--- src/rtl/qed_dup_issuer.sv ---
// Issue-side SQED duplicate generator: forwards constrained originals to the core,
// queues them, and on request replays each as its register/memory-remapped duplicate.
module qed_dup_issuer #(
  parameter int DEPTH = 8,
  parameter int CNT_W = 8
) (
  input  logic             clk,
  input  logic             rst_n,
  input  logic [31:0]      ifu_instruction,
  input  logic             exec_dup,
  input  logic             stall,
  output logic [31:0]      qed_instruction,
  output logic             qed_is_dup,
  output logic             qed_vld,
  output logic             queue_full,
  output logic [CNT_W-1:0] num_orig,
  output logic [CNT_W-1:0] num_dup,
  output logic             qed_ready
);

  localparam int PTR_W = (DEPTH > 1) ? $clog2(DEPTH) : 1;

  localparam logic [6:0]       OP_NOP    = 7'b1111111;
  localparam logic [6:0]       OP_R      = 7'b0110011;
  localparam logic [6:0]       OP_I      = 7'b0010011;
  localparam logic [6:0]       OP_LW     = 7'b0000011;
  localparam logic [6:0]       OP_SW     = 7'b0100011;
  localparam logic [31:0]      NOP_INSTR = 32'h0000_007F;
  localparam logic [CNT_W-1:0] CNT_MAX   = '1;
  localparam logic [PTR_W:0]   OCC_FULL  = (PTR_W+1)'(DEPTH);
  localparam logic [PTR_W:0]   OCC_ONE   = (PTR_W+1)'(1);

  // Original-instruction queue storage and bookkeeping.
  logic [31:0]      mem_q [DEPTH];
  logic [PTR_W-1:0] wr_ptr_q, wr_ptr_d;
  logic [PTR_W-1:0] rd_ptr_q, rd_ptr_d;
  logic [PTR_W:0]   occ_q, occ_d;

  logic [31:0]      instr_q, instr_d;
  logic             is_dup_q, is_dup_d;
  logic             vld_q, vld_d;
  logic [CNT_W-1:0] orig_q, orig_d;
  logic [CNT_W-1:0] dup_q, dup_d;
  logic             ready_q, ready_d;

  logic        full_w;
  logic        in_nop;
  logic        do_pop;
  logic        do_push;
  logic [31:0] head_w;
  logic [31:0] dup_w;

  // Duplicate remap: bit 4 of each register field moves x0-x15 into x16-x31;
  // bit 30 of a load/store immediate adds 1024, landing in the upper memory half.
  function automatic logic [31:0] dup_xform(input logic [31:0] i);
    logic [31:0] o;
    o = i;
    case (i[6:0])
      OP_R: begin
        o[11] = 1'b1;
        o[19] = 1'b1;
        o[24] = 1'b1;
      end
      OP_I: begin
        o[11] = 1'b1;
        o[19] = 1'b1;
      end
      OP_LW: begin
        o[11] = 1'b1;
        o[30] = 1'b1;
      end
      OP_SW: begin
        o[24] = 1'b1;
        o[30] = 1'b1;
      end
      default: o = i;
    endcase
    return o;
  endfunction

  assign full_w = (occ_q == OCC_FULL);
  assign in_nop = (ifu_instruction[6:0] == OP_NOP);
  assign head_w = mem_q[rd_ptr_q];
  assign dup_w  = dup_xform(head_w);

  // stall is the core's not-ready: while high nothing is consumed or produced and
  // every register holds; with stall low the issued word is taken on the edge.
  assign do_pop  = !stall && exec_dup && (occ_q != '0);
  assign do_push = !stall && !do_pop && !in_nop && !full_w;

  always_comb begin
    instr_d  = instr_q;
    is_dup_d = is_dup_q;
    vld_d    = vld_q;
    wr_ptr_d = wr_ptr_q;
    rd_ptr_d = rd_ptr_q;
    occ_d    = occ_q;
    orig_d   = orig_q;
    dup_d    = dup_q;
    ready_d  = ready_q;

    if (!stall) begin
      if (do_pop) begin
        instr_d  = dup_w;
        is_dup_d = 1'b1;
        vld_d    = 1'b1;
        rd_ptr_d = rd_ptr_q + 1'b1;
        occ_d    = occ_q - OCC_ONE;
        dup_d    = (dup_q == CNT_MAX) ? dup_q : dup_q + 1'b1;
      end else if (in_nop) begin
        instr_d  = ifu_instruction;
        is_dup_d = 1'b0;
        vld_d    = 1'b0;
      end else if (full_w) begin
        instr_d  = NOP_INSTR;
        is_dup_d = 1'b0;
        vld_d    = 1'b0;
      end else begin
        instr_d  = ifu_instruction;
        is_dup_d = 1'b0;
        vld_d    = 1'b1;
        wr_ptr_d = wr_ptr_q + 1'b1;
        occ_d    = occ_q + OCC_ONE;
        orig_d   = (orig_q == CNT_MAX) ? orig_q : orig_q + 1'b1;
      end

      // Lock-step flag tracks the new counts; a saturated counter can no longer be trusted.
      ready_d = (orig_d == dup_d) && (orig_d != '0) &&
                (orig_d != CNT_MAX) && (dup_d != CNT_MAX);
    end
  end

  always_ff @(posedge clk) begin
    if (do_push) begin
      mem_q[wr_ptr_q] <= ifu_instruction;
    end
  end

  always_ff @(posedge clk or negedge rst_n) begin
    if (!rst_n) begin
      instr_q  <= NOP_INSTR;
      is_dup_q <= 1'b0;
      vld_q    <= 1'b0;
      wr_ptr_q <= '0;
      rd_ptr_q <= '0;
      occ_q    <= '0;
      orig_q   <= '0;
      dup_q    <= '0;
      ready_q  <= 1'b0;
    end else begin
      instr_q  <= instr_d;
      is_dup_q <= is_dup_d;
      vld_q    <= vld_d;
      wr_ptr_q <= wr_ptr_d;
      rd_ptr_q <= rd_ptr_d;
      occ_q    <= occ_d;
      orig_q   <= orig_d;
      dup_q    <= dup_d;
      ready_q  <= ready_d;
    end
  end

  assign qed_instruction = instr_q;
  assign qed_is_dup      = is_dup_q;
  assign qed_vld         = vld_q;
  assign queue_full      = full_w;
  assign num_orig        = orig_q;
  assign num_dup         = dup_q;
  assign qed_ready       = ready_q;

endmodule

--- config.mk ---
export PLATFORM = ihp-sg13g2
export DESIGN_NAME = qed_dup_issuer
export DESIGN_NICKNAME = d
export VERILOG_FILES = /design/src/rtl/qed_dup_issuer.sv
export SDC_FILE = /design/constraint.sdc
export NUM_CORES = 1
export LEC_CHECK = 0
export ABC_AREA = 1
export BUFFER_PORTS_ARGS = -buffer_cell sg13g2_buf_4
export CELL_PAD_IN_SITES_DETAIL_PLACEMENT = 0
export CELL_PAD_IN_SITES_GLOBAL_PLACEMENT = 1
export CORE_MARGIN = 25
export CORE_UTILIZATION = 35
export CTS_CLUSTER_DIAMETER = 30
export CTS_CLUSTER_SIZE = 8
export DETAILED_ROUTE_END_ITERATION = 12
export PLACE_DENSITY_LB_ADDON = 0.2
export SYNTH_ARGS = -nofsm -noshare
export SYNTH_HDL_FRONTEND = slang
export SYNTH_SLANG_ARGS = --single-unit
export TNS_END_PERCENT = 100
--- constraint.sdc ---
create_clock -name clk -period 2.1 [get_ports clk]
set_input_delay 0.21 -clock clk [delete_from_list [all_inputs] [get_ports clk]]
set_output_delay 0.21 -clock clk [all_outputs]
set_load 0.01 [all_outputs]
==> metrics, run 1 <==
Final setup viols 0; most common cell after layout, fill and taps aside nand2_1; leakage power 2757 nW; Crit Path Category reg -> reg; tap cells 0; detailed placement HPWL 44.82 mm; Max transition margin 0.8601; Yosys top cell by area dfrbpq_1; Clk Latency, worst-skew pair 0.35 ns; Hold WS 0.07532 ns; commonest cells after routing, fill and taps aside nand2_1, dfrbpq_1, o21ai_1, tiehi, buf_1; Core ar. 77350 sq um; # diodes 0; register bit total from synthesis 317; TritonCTS Buffers 122; I/O pin cnt 88; Max Slew Vio Count 0; CTS Sinks 317; gr usage total 0.07322; top cells by area, synth dfrbpq_1, nand2_1, o21ai_1; Die Span X 331.0 um; Cells after Synth 1707; failing checks fanout limit; root buffer cell buf_16; area of the mapped netlist 27630 sq um; register area share after synthesis 0.5620; Die ar. 109600 sq um; worst reg2reg endpoint qed_instruction[11]; row cnt 73; clk_skew 0.02283 ns; routability cong. 0.4694; Metal4 Use GR 0; Worst-Margin Slew 0.3508 ns; via count 12790; final period utilization 0.8788; final wirelength 60.47 mm; # fillers 4530; unique cell type count in the Yosys netlist 32; clk slew on worst S/H paths 0.02 ns; GRT busiest layer Metal2; via/cell ratio 5.459; drt pass-1 iters 4; Crit Path Max Fanout 8; Layout area overhead 36.38%; largest net degree at the start of global routing 17; DR WL/cell 25.82 um; final worst slack 0.2545 ns; max_cap viols 0; RSZ-0062 raised after global routing no; global route overflow 0; Iter 0 DRT Violations 569; Die H 331.0 um; CTS tree built; layout cell share with drive strength beyond 1 0.1383; Initial Utilization 0.3572; reg2reg path depth 12; CP required 2.30 ns; H-tree depth reported by CTS 4; DRT antenna net count 0; r2r startpoint rd_ptr_q[0]; Metal3 Track Usage GR 0.1294; DRC 0; Yosys top cell area share 0.5620; pre-CTS WS 0.1365 ns; worst hold path type in -> async; global-route Metal2 utilization 0.1667; YS warnings 1; area of the multi-input gates 10280 sq um; Register Area 15530 sq um; Setup Fix Bufs, Post-CTS 0; WP data arrival 2.05 ns; Clock Path Buffers 3; initial antenna violation count 0; Avg Cell Area, Syn 16.19 sq um; ys flop type dfrbpq_1; Final Critical Period 1.845 ns; pwr dens 836.5 nW/um^2; Nets 2303; vias in the first global route 13420; Setup TNS 0 ns; status complete, but fails checks; VDD IR max 32.83 mV; Hold Vio Cnt, Final 0; first-pass GRT wire length 92.64 mm; Startpoint Class flip-flop; reg2reg setup slack 0.25 ns; nature of the critical path endpoint flip-flop; Fmax 541.9 MHz; IO buf count 87; max-fanout violation count 1
-- flip-flops by register name, summed over array words and instances (netlist names) --
name	cells
mem_q	256
qed_instruction	32
num_dup	8
num_orig	8
occ_q	4
rd_ptr_q	3
wr_ptr_q	3
qed_is_dup	1
qed_ready	1
qed_vld	1
-- through the flow --
step | utilization | cell area [sq um] | std cells | total power (W)
after floorplan | - | 29480 | 1962 | 0.01679
after global placement | 0.4024 | 31130 | 2143 | 0.01896
after detailed placement | 0.4024 | 31130 | 2143 | 0.01906
final | 0.4872 | 37690 | 2342 | 0.03152
after global routing | 0.4872 | 37690 | 2342 | 0.03303
after CTS | 0.4871 | 37680 | 2342 | 0.03173
-- synthesized netlist by cell type, types with 6 or more instances --
master and count:
nor3_1 13, nand2_1 376, a21oi_1 57, xnor2_1 13
nand2b_1 116, dfrbpq_1 317, buf_1 43, nor2b_1 6
o21ai_1 280, buf_2 43, a221oi_1 13, a22oi_1 53
nor2_1 79, nand3_1 136, buf_4 16, buf_8 16
nor2_2 8, nand2_2 11, inv_1 80
-- layout make-up --
class / count / area share
clock buffer: 144 / 0.1647
clock inverter: 55 / 0.009100
inverter: 88 / 0.01358
multi-input combinational: 1183 / 0.2728
sequential: 317 / 0.4121
tie: 256 / 0.04930
timing repair buffer: 299 / 0.07848
-- how the worst max path moves through the flow --
stage | endpoint | depth (start not counted) | from
finish | qed_instruction[11] | 12 | rd_ptr_q[0]
global route | mem_q[2][11] | 13 | occ_q[1]
CTS | mem_q[0][16] | 13 | occ_q[1]
floorplan | qed_ready | 13 | occ_q[1]
global placement | mem_q[0][16] | 15 | stall
detailed placement | mem_q[0][25] | 15 | stall
-- per-layer routing --
metal / part of all wire / wire length, um / up-vias
Metal5: 0 / 0 / -
Metal2: 0.51 / 30970 / 5752
Metal3: 0.47 / 28670 / 130
Metal4: 0.014 / 838 / 0
Metal1: - / - / 6903
-- cells by family (layout without fill, tap and decap cells) --
group,count (synthesis),count (layout),share of synthesized area
AO/OA/AOI/OAI,412,412,0.1427
XOR/XNOR,15,15,0.007880
buffers and inverters,206,586,0.06599
AND/OR/NAND/NOR,756,756,0.2212
flip-flops,317,317,0.5620
other,1,256,0.0002627
-- power breakdown --
group	internal, W	total (W)	switching [W]
Sequential	0.0118	0.0128	0.000970
Combinational	0.00258	0.00620	0.00362
Clock	0.00948	0.0126	0.00307
Total	0.0239	0.0315	0.00766
-- critical path, cell delays in order, from the launching register on --
cell and delay, ns:
dfrbpq_1 0.20, buf_1 0.15, nand2_1 0.08, inv_2 0.10
buf_1 0.22, a221oi_1 0.13, o21ai_1 0.21, nand2_1 0.10
nor2_1 0.09, nand2_1 0.16, a21oi_1 0.15, o21ai_1 0.08
nand2_1 0.04
-- what timing repair did --
item                                   in CTS  in global routing
endpoints found under the hold margin       0                  0
setup endpoints to repair                   0                 17
hold buffers                                0                  0
resized for setup                           0                  2
Power figures use the tool's default switching activity.
==> run 2: changes to the inputs <==
PLACE_DENSITY = 0.7   (was default)
PLACE_DENSITY_LB_ADDON = default   (was 0.2)
REMOVE_ABC_BUFFERS = 1   (was default)
==> run 2 against run 1 <==
- highest routed layer unchanged
- register-to-register slack worse by 0.07 ns
- via count is 2.3% higher
- die area stayed put
- global-route usage hardly changed
- flip-flop and latch count stayed put
- the flow still finishes with violations (fanout limit)
- critical path depth is 1 lower
- count of clock-buffer cells in the layout is 4 higher
- total power is 0.87% higher
- sequential power hardly changed
==> metrics, run 2 (synthesis gave the netlist of run 1 again) <==
RSZ-0062 raised after global routing no; Worst-Margin Slew 0.4011 ns (+0.05038 ns); final worst slack 0.1831 ns (-0.07147 ns); most common cell after layout, fill and taps aside nand2_1; global route overflow 0 (unchanged); post_cts resized 0 (unchanged); detailed placement HPWL 45.13 mm (+0.70%); Die ar. 109600 sq um (unchanged); Hold Vio Cnt, Final 0 (unchanged); Layout Utilization 0.4882 (+0.001055); status complete, but fails checks; Layout area overhead 36.67%; via count 13070 (+2.3%); DR WL/cell 26.11 um (+1.1%); DP Area 31090 sq um (-0.12%); number of flip-flops under the largest register name 256 (unchanged); Nets 2294 (-0.39%); top cell family by delay on the critical path simple AND/OR/NAND/NOR gates; pre-CTS WS 0.2304 ns (+0.09396 ns); I/O pin cnt 88 (unchanged); Metal4 wire length 858 um (+2.4%); max-fanout violation count 1 (unchanged); Setup Fix Bufs, Post-CTS 0 (unchanged); leakage power 2767 nW (+0.38%); root buffer cell buf_16; TritonCTS Buffers 115 (-5.7%); Tot Pwr 0.03180 W (+0.87%); Initial Utilization 0.3572 (unchanged); commonest cells after routing, fill and taps aside nand2_1, dfrbpq_1, o21ai_1, tiehi, buf_1; H-tree depth reported by CTS 4 (unchanged); Fmax 521.7 MHz (-3.7%); worst stage delay on the critical path 0.26 ns (+0.04 ns); drt pass-1 iters 4 (unchanged); Die Span X 331.0 um (unchanged); slowest stage cell, crit path dfrbpq_1; Crit Path Max Fanout 8 (unchanged); DRT antenna net count 0 (unchanged); Final Critical Period 1.917 ns (+0.07147 ns); largest net degree at the start of global routing 17 (unchanged); worst hold path type in -> async; Top reg by flops mem_q; Die H 331.0 um (unchanged); tap cells 0 (unchanged); Final setup viols 0 (unchanged); CTS Sinks 317 (unchanged); final period utilization 0.9128 (+0.03403); Iter 0 DRT Violations 591 (+3.9%); Clock Path Buffers 3 (unchanged); gr usage total 0.07347 (+0.0002519); clk_skew 0.008948 ns (-0.01388 ns); row cnt 73 (unchanged); VDD IR max 15.38 mV (-53%); CTS Hold Bufs 0 (unchanged); initial antenna violation count 0 (unchanged); wire length on Metal3 28.66 mm (about the same); final wirelength 61.24 mm (+1.3%); Startpoint Class flip-flop; CP required 2.31 ns (about the same); Metal2 WL 31.72 mm (+2.4%); pwr dens 842.0 nW/um^2 (+0.65%); crit path from rd_ptr_q[0]; layout cell share with drive strength beyond 1 0.1415 (+0.003174); Max Slew Vio Count 0 (unchanged); # fillers 4472 (-1.3%); Max transition margin 0.8400 (-0.02009); # diodes 0 (unchanged); Crit Path Category reg -> reg; DRC 0 (unchanged); Clk Latency, worst-skew pair 0.33 ns (-0.02 ns); routability cong. 0.4819 (+2.7%); worst path bufs/invs 3 (unchanged); clk slew on worst S/H paths 0.02 ns (about the same); first-pass GRT wire length 94.14 mm (+1.6%); vias in the first global route 13620 (+1.5%); IO buf count 87 (unchanged); CP Cell Sequence buf_4 > nor2_1 > buf_1 > buf_1 > a221oi_1 > a22oi_1 > nor2_1 > nand2_1 > nor2b_1 > o21ai_1 > nand2_1; CTS tree built; Core ar. 77350 sq um (unchanged); nature of the critical path endpoint flip-flop; via/cell ratio 5.573 (+2.1%); max_cap viols 0 (unchanged); design area 37770 sq um (+0.22%); WP data arrival 2.12 ns (+0.07 ns); failing checks fanout limit; r2r startpoint rd_ptr_q[0]; Setup TNS 0 ns (unchanged)
==> run 2: cell type report <==
| type | count | area [sq um] | area share |
|---|---|---|---|
| Clock buffer | 148 | 6300 | 0.1668 |
| Clock inverter | 57 | 373.8 | 0.009897 |
| Inverter | 88 | 511.7 | 0.01355 |
| Multi-Input combinational cell | 1183 | 10270 | 0.2720 |
| Sequential cell | 317 | 15530 | 0.4112 |
| Tie cell | 256 | 1858 | 0.04920 |
| Timing Repair Buffer | 297 | 2921 | 0.07735 |
==> run 2: through the flow <==
step	cells	hold slack [ns]
after detailed placement	2141	0.2789
after CTS	2346	0.02740
after floorplan	1844	0.2657
after global placement	2141	0.2748
final	2346	0.08800
after global routing	2346	0.03836
==> run 2: worst register-to-register path, stage delays in order, from the launching register on <==
cell and delay, ns:
dfrbpq_1 0.26, buf_4 0.18, nor2_1 0.06, buf_1 0.17, buf_1 0.17, a221oi_1 0.20, a22oi_1 0.16, nor2_1 0.11
nand2_1 0.19, nor2b_1 0.16, o21ai_1 0.09, nand2_1 0.04
==> run 2: per-layer routing <==
layer / GRT usage / share of wire
Metal4: 0 / 0.014
Metal5: 0 / 0
Metal3: 0.1253 / 0.47
Metal2: 0.1730 / 0.52
==> run 2: final timing paths <==
| path | to | slack (ns) | depth (start not counted) |
|---|---|---|---|
| worst max register to register | qed_instruction[24] | 0.18 | 11 |
| worst min register to register | mem_q[0][9] | 0.28 | 2 |
| worst min-delay path | occ_q[3] | 0.09 | 1 |
| min in group clk | mem_q[0][21] | 0.09 | 3 |
| max in group asynchronous | qed_instruction[19] | 1.40 | 3 |
| worst max-delay path | qed_instruction[24] | 0.18 | 11 |
==> run 2: where the power goes <==
group / internal [W] / switching, W
Sequential: 0.0118 / 0.00100
Clock: 0.00964 / 0.00313
Combinational: 0.00256 / 0.00367
Total: 0.0240 / 0.00780
==> run 3: changes to the inputs <==
CORE_UTILIZATION = 52   (was 35)
PLACE_DENSITY = 0.95   (was 0.7)
==> run 3 against run 2 <==
- the flow still finishes with violations (fanout limit)
- routed wire length fell by 0.38%
- global-route usage grew 2.8 points
- die area shrank 28%
- clock skew is 0.0017 ns higher
- sequential share of layout area grew 0.84 points
- critical path type unchanged
- critical endpoint unchanged
==> metrics, run 3 (synthesis gave the netlist of run 1 again) <==
clk_skew 0.01064 ns (+0.001690 ns); via count 13660 (+4.5%); root buffer cell buf_8; Die Span X 280.5 um (-15%); Clock Path Buffers 3 (unchanged); TritonCTS Buffers 107 (-7.0%); CTS tree built; tap cells 0 (unchanged); pwr dens 830.3 nW/um^2 (-1.4%); r2r startpoint rd_ptr_q[1]; number of flip-flops under the largest register name 256 (unchanged); commonest cells after routing, fill and taps aside nand2_1, dfrbpq_1, o21ai_1, tiehi, buf_1; Max Slew Vio Count 0 (unchanged); detailed placement HPWL 43.09 mm (-4.5%); # fillers 2229 (-50%); vias in the first global route 13620 (+0.059%); Max transition margin 0.6624 (-0.1777); DRC 0 (unchanged); reg2reg setup slack 0.17 ns (about the same); # diodes 0 (unchanged); global route overflow 0 (unchanged); Crit Path Max Fanout 8 (unchanged); Top reg by flops mem_q; Die ar. 78690 sq um (-28%); Final Non-Filler Cells 2319 (-1.2%); H-tree depth reported by CTS 4 (unchanged); max_cap viols 0 (unchanged); max-fanout violation count 1 (unchanged); Final Critical Period 1.929 ns (+0.01219 ns); Hold Vio Cnt, Final 0 (unchanged); Final setup viols 0 (unchanged); hold wc startpoint ifu_instruction[2]; Fmax 518.4 MHz (-0.63%); Worst-Margin Slew 0.8466 ns (+0.4455 ns); nature of the critical path endpoint flip-flop; worst hold path type in -> reg; final wirelength 61.01 mm (-0.38%); failing checks fanout limit; post_cts resized 0 (unchanged); initial antenna violation count 0 (unchanged); CP required 2.38 ns (+0.07 ns); hold path cells 4; Post-Place Cells 2137 (-0.19%); first-pass GRT wire length 93.85 mm (-0.31%); reg2reg path depth 9 (-2); WP data arrival 2.21 ns (+0.09 ns); routability cong. 0.4904 (+1.8%); Register Area 15530 sq um (unchanged); area of the multi-input gates 10270 sq um (unchanged); I/O pin cnt 88 (unchanged); final period utilization 0.9186 (+0.005803); RSZ-0062 raised after global routing no; CTS Sinks 317 (unchanged); DR WL/cell 26.31 um (+0.78%); clk slew on worst S/H paths 0.02 ns (about the same); drt pass-1 iters 5 (+1); via/cell ratio 5.890 (+5.7%); Crit Path Category reg -> reg; gr usage total 0.1011 (+0.02767); row cnt 60 (-18%); Layout area overhead 33.94%; Clk Latency, worst-skew pair 0.41 ns (+0.08 ns); worst reg2reg endpoint qed_instruction[24]; Iter 0 DRT Violations 815 (+38%); Die H 280.5 um (-15%); layout cell share with drive strength beyond 1 0.1315 (-0.009995); Core ar. 52150 sq um (-33%); most common cell after layout, fill and taps aside nand2_1; VDD IR max 41.18 mV (+170%); status complete, but fails checks; leakage power 1283 nW (-54%); largest net degree at the start of global routing 17 (unchanged); Initial Utilization 0.5299 (+0.1727); hold endpoint qed_instruction[2]; Nets 2285 (-0.39%); DRT antenna net count 0 (unchanged); Setup TNS 0 ns (unchanged); IO buf count 87 (unchanged); Startpoint Class flip-flop
[run 3: per-layer routing]
metal / GRT usage / wire length [um] / vias up
Metal3: 0.1561 / 26130 / 450
Metal4: 0.005161 / 3246 / 6
Metal1: - / - / 6861
Metal5: 0 / 41 / -
Metal2: 0.2538 / 31590 / 6341
[run 3: metrics by stage]
| step | area (sq um) | utilization | worst slack [ns] | hold slack (ns) | power, W |
|---|---|---|---|---|---|
| 5_1_grt | 37010 | 0.7098 | 0.02359 | 0.01426 | 0.03194 |
| 3_5_place_dp | 31010 | 0.5947 | 0.1260 | 0.2788 | 0.01893 |
| 6_report | 37010 | 0.7098 | 0.1709 | 0.05204 | 0.03073 |
| 4_1_cts | 37000 | 0.7096 | 0.1320 | 0.01020 | 0.03069 |
| 3_3_place_gp | 31010 | 0.5947 | 0.1045 | 0.2754 | 0.01868 |
| 2_1_floorplan | 28170 | - | -0.9418 | 0.2657 | 0.01648 |
[run 3: report_power, final]
part	switching, W	total, W	internal, W
registers	0.00103	0.0128	0.0118
clock network	0.00293	0.0115	0.00861
logic	0.00381	0.00635	0.00254
[run 3: how the worst max path moves through the flow]
stage                     slack [ns]             endpoint                from
after floorplan                -0.94  qed_instruction[19]         rd_ptr_q[0]
after global placement          0.10  qed_instruction[29]  ifu_instruction[4]
after detailed placement        0.13  qed_instruction[13]  ifu_instruction[4]
after CTS                       0.13  qed_instruction[24]         rd_ptr_q[1]
after global routing            0.02         mem_q[4][29]            occ_q[1]
final                           0.17  qed_instruction[24]         rd_ptr_q[1]
[run 3: repair_timing]
item / 4_1_cts / 5_1_grt
hold buffers: 2 / 0
endpoints found under the setup margin: 0 / 2
setup buffers: 0 / 1
hold endpoints to repair: 2 / 0
[run 3: final cells by class]
class | instances | area share
tie | 256 | 0.05020
inverter | 88 | 0.01382
sequential | 317 | 0.4196
timing repair buffer | 296 | 0.07785
clock buffer | 131 | 0.1517
multi-input combinational | 1183 | 0.2776
clock inverter | 48 | 0.009265
[run 3: critical path, stage by stage, from the launching register on]
cell and delay [ns]:
dfrbpq_1 0.18, inv_2 0.10, buf_1 0.23, buf_1 0.24
buf_1 0.25, nand3_1 0.17, a22oi_1 0.21, nor2b_1 0.20
o21ai_1 0.15, nand2_1 0.06
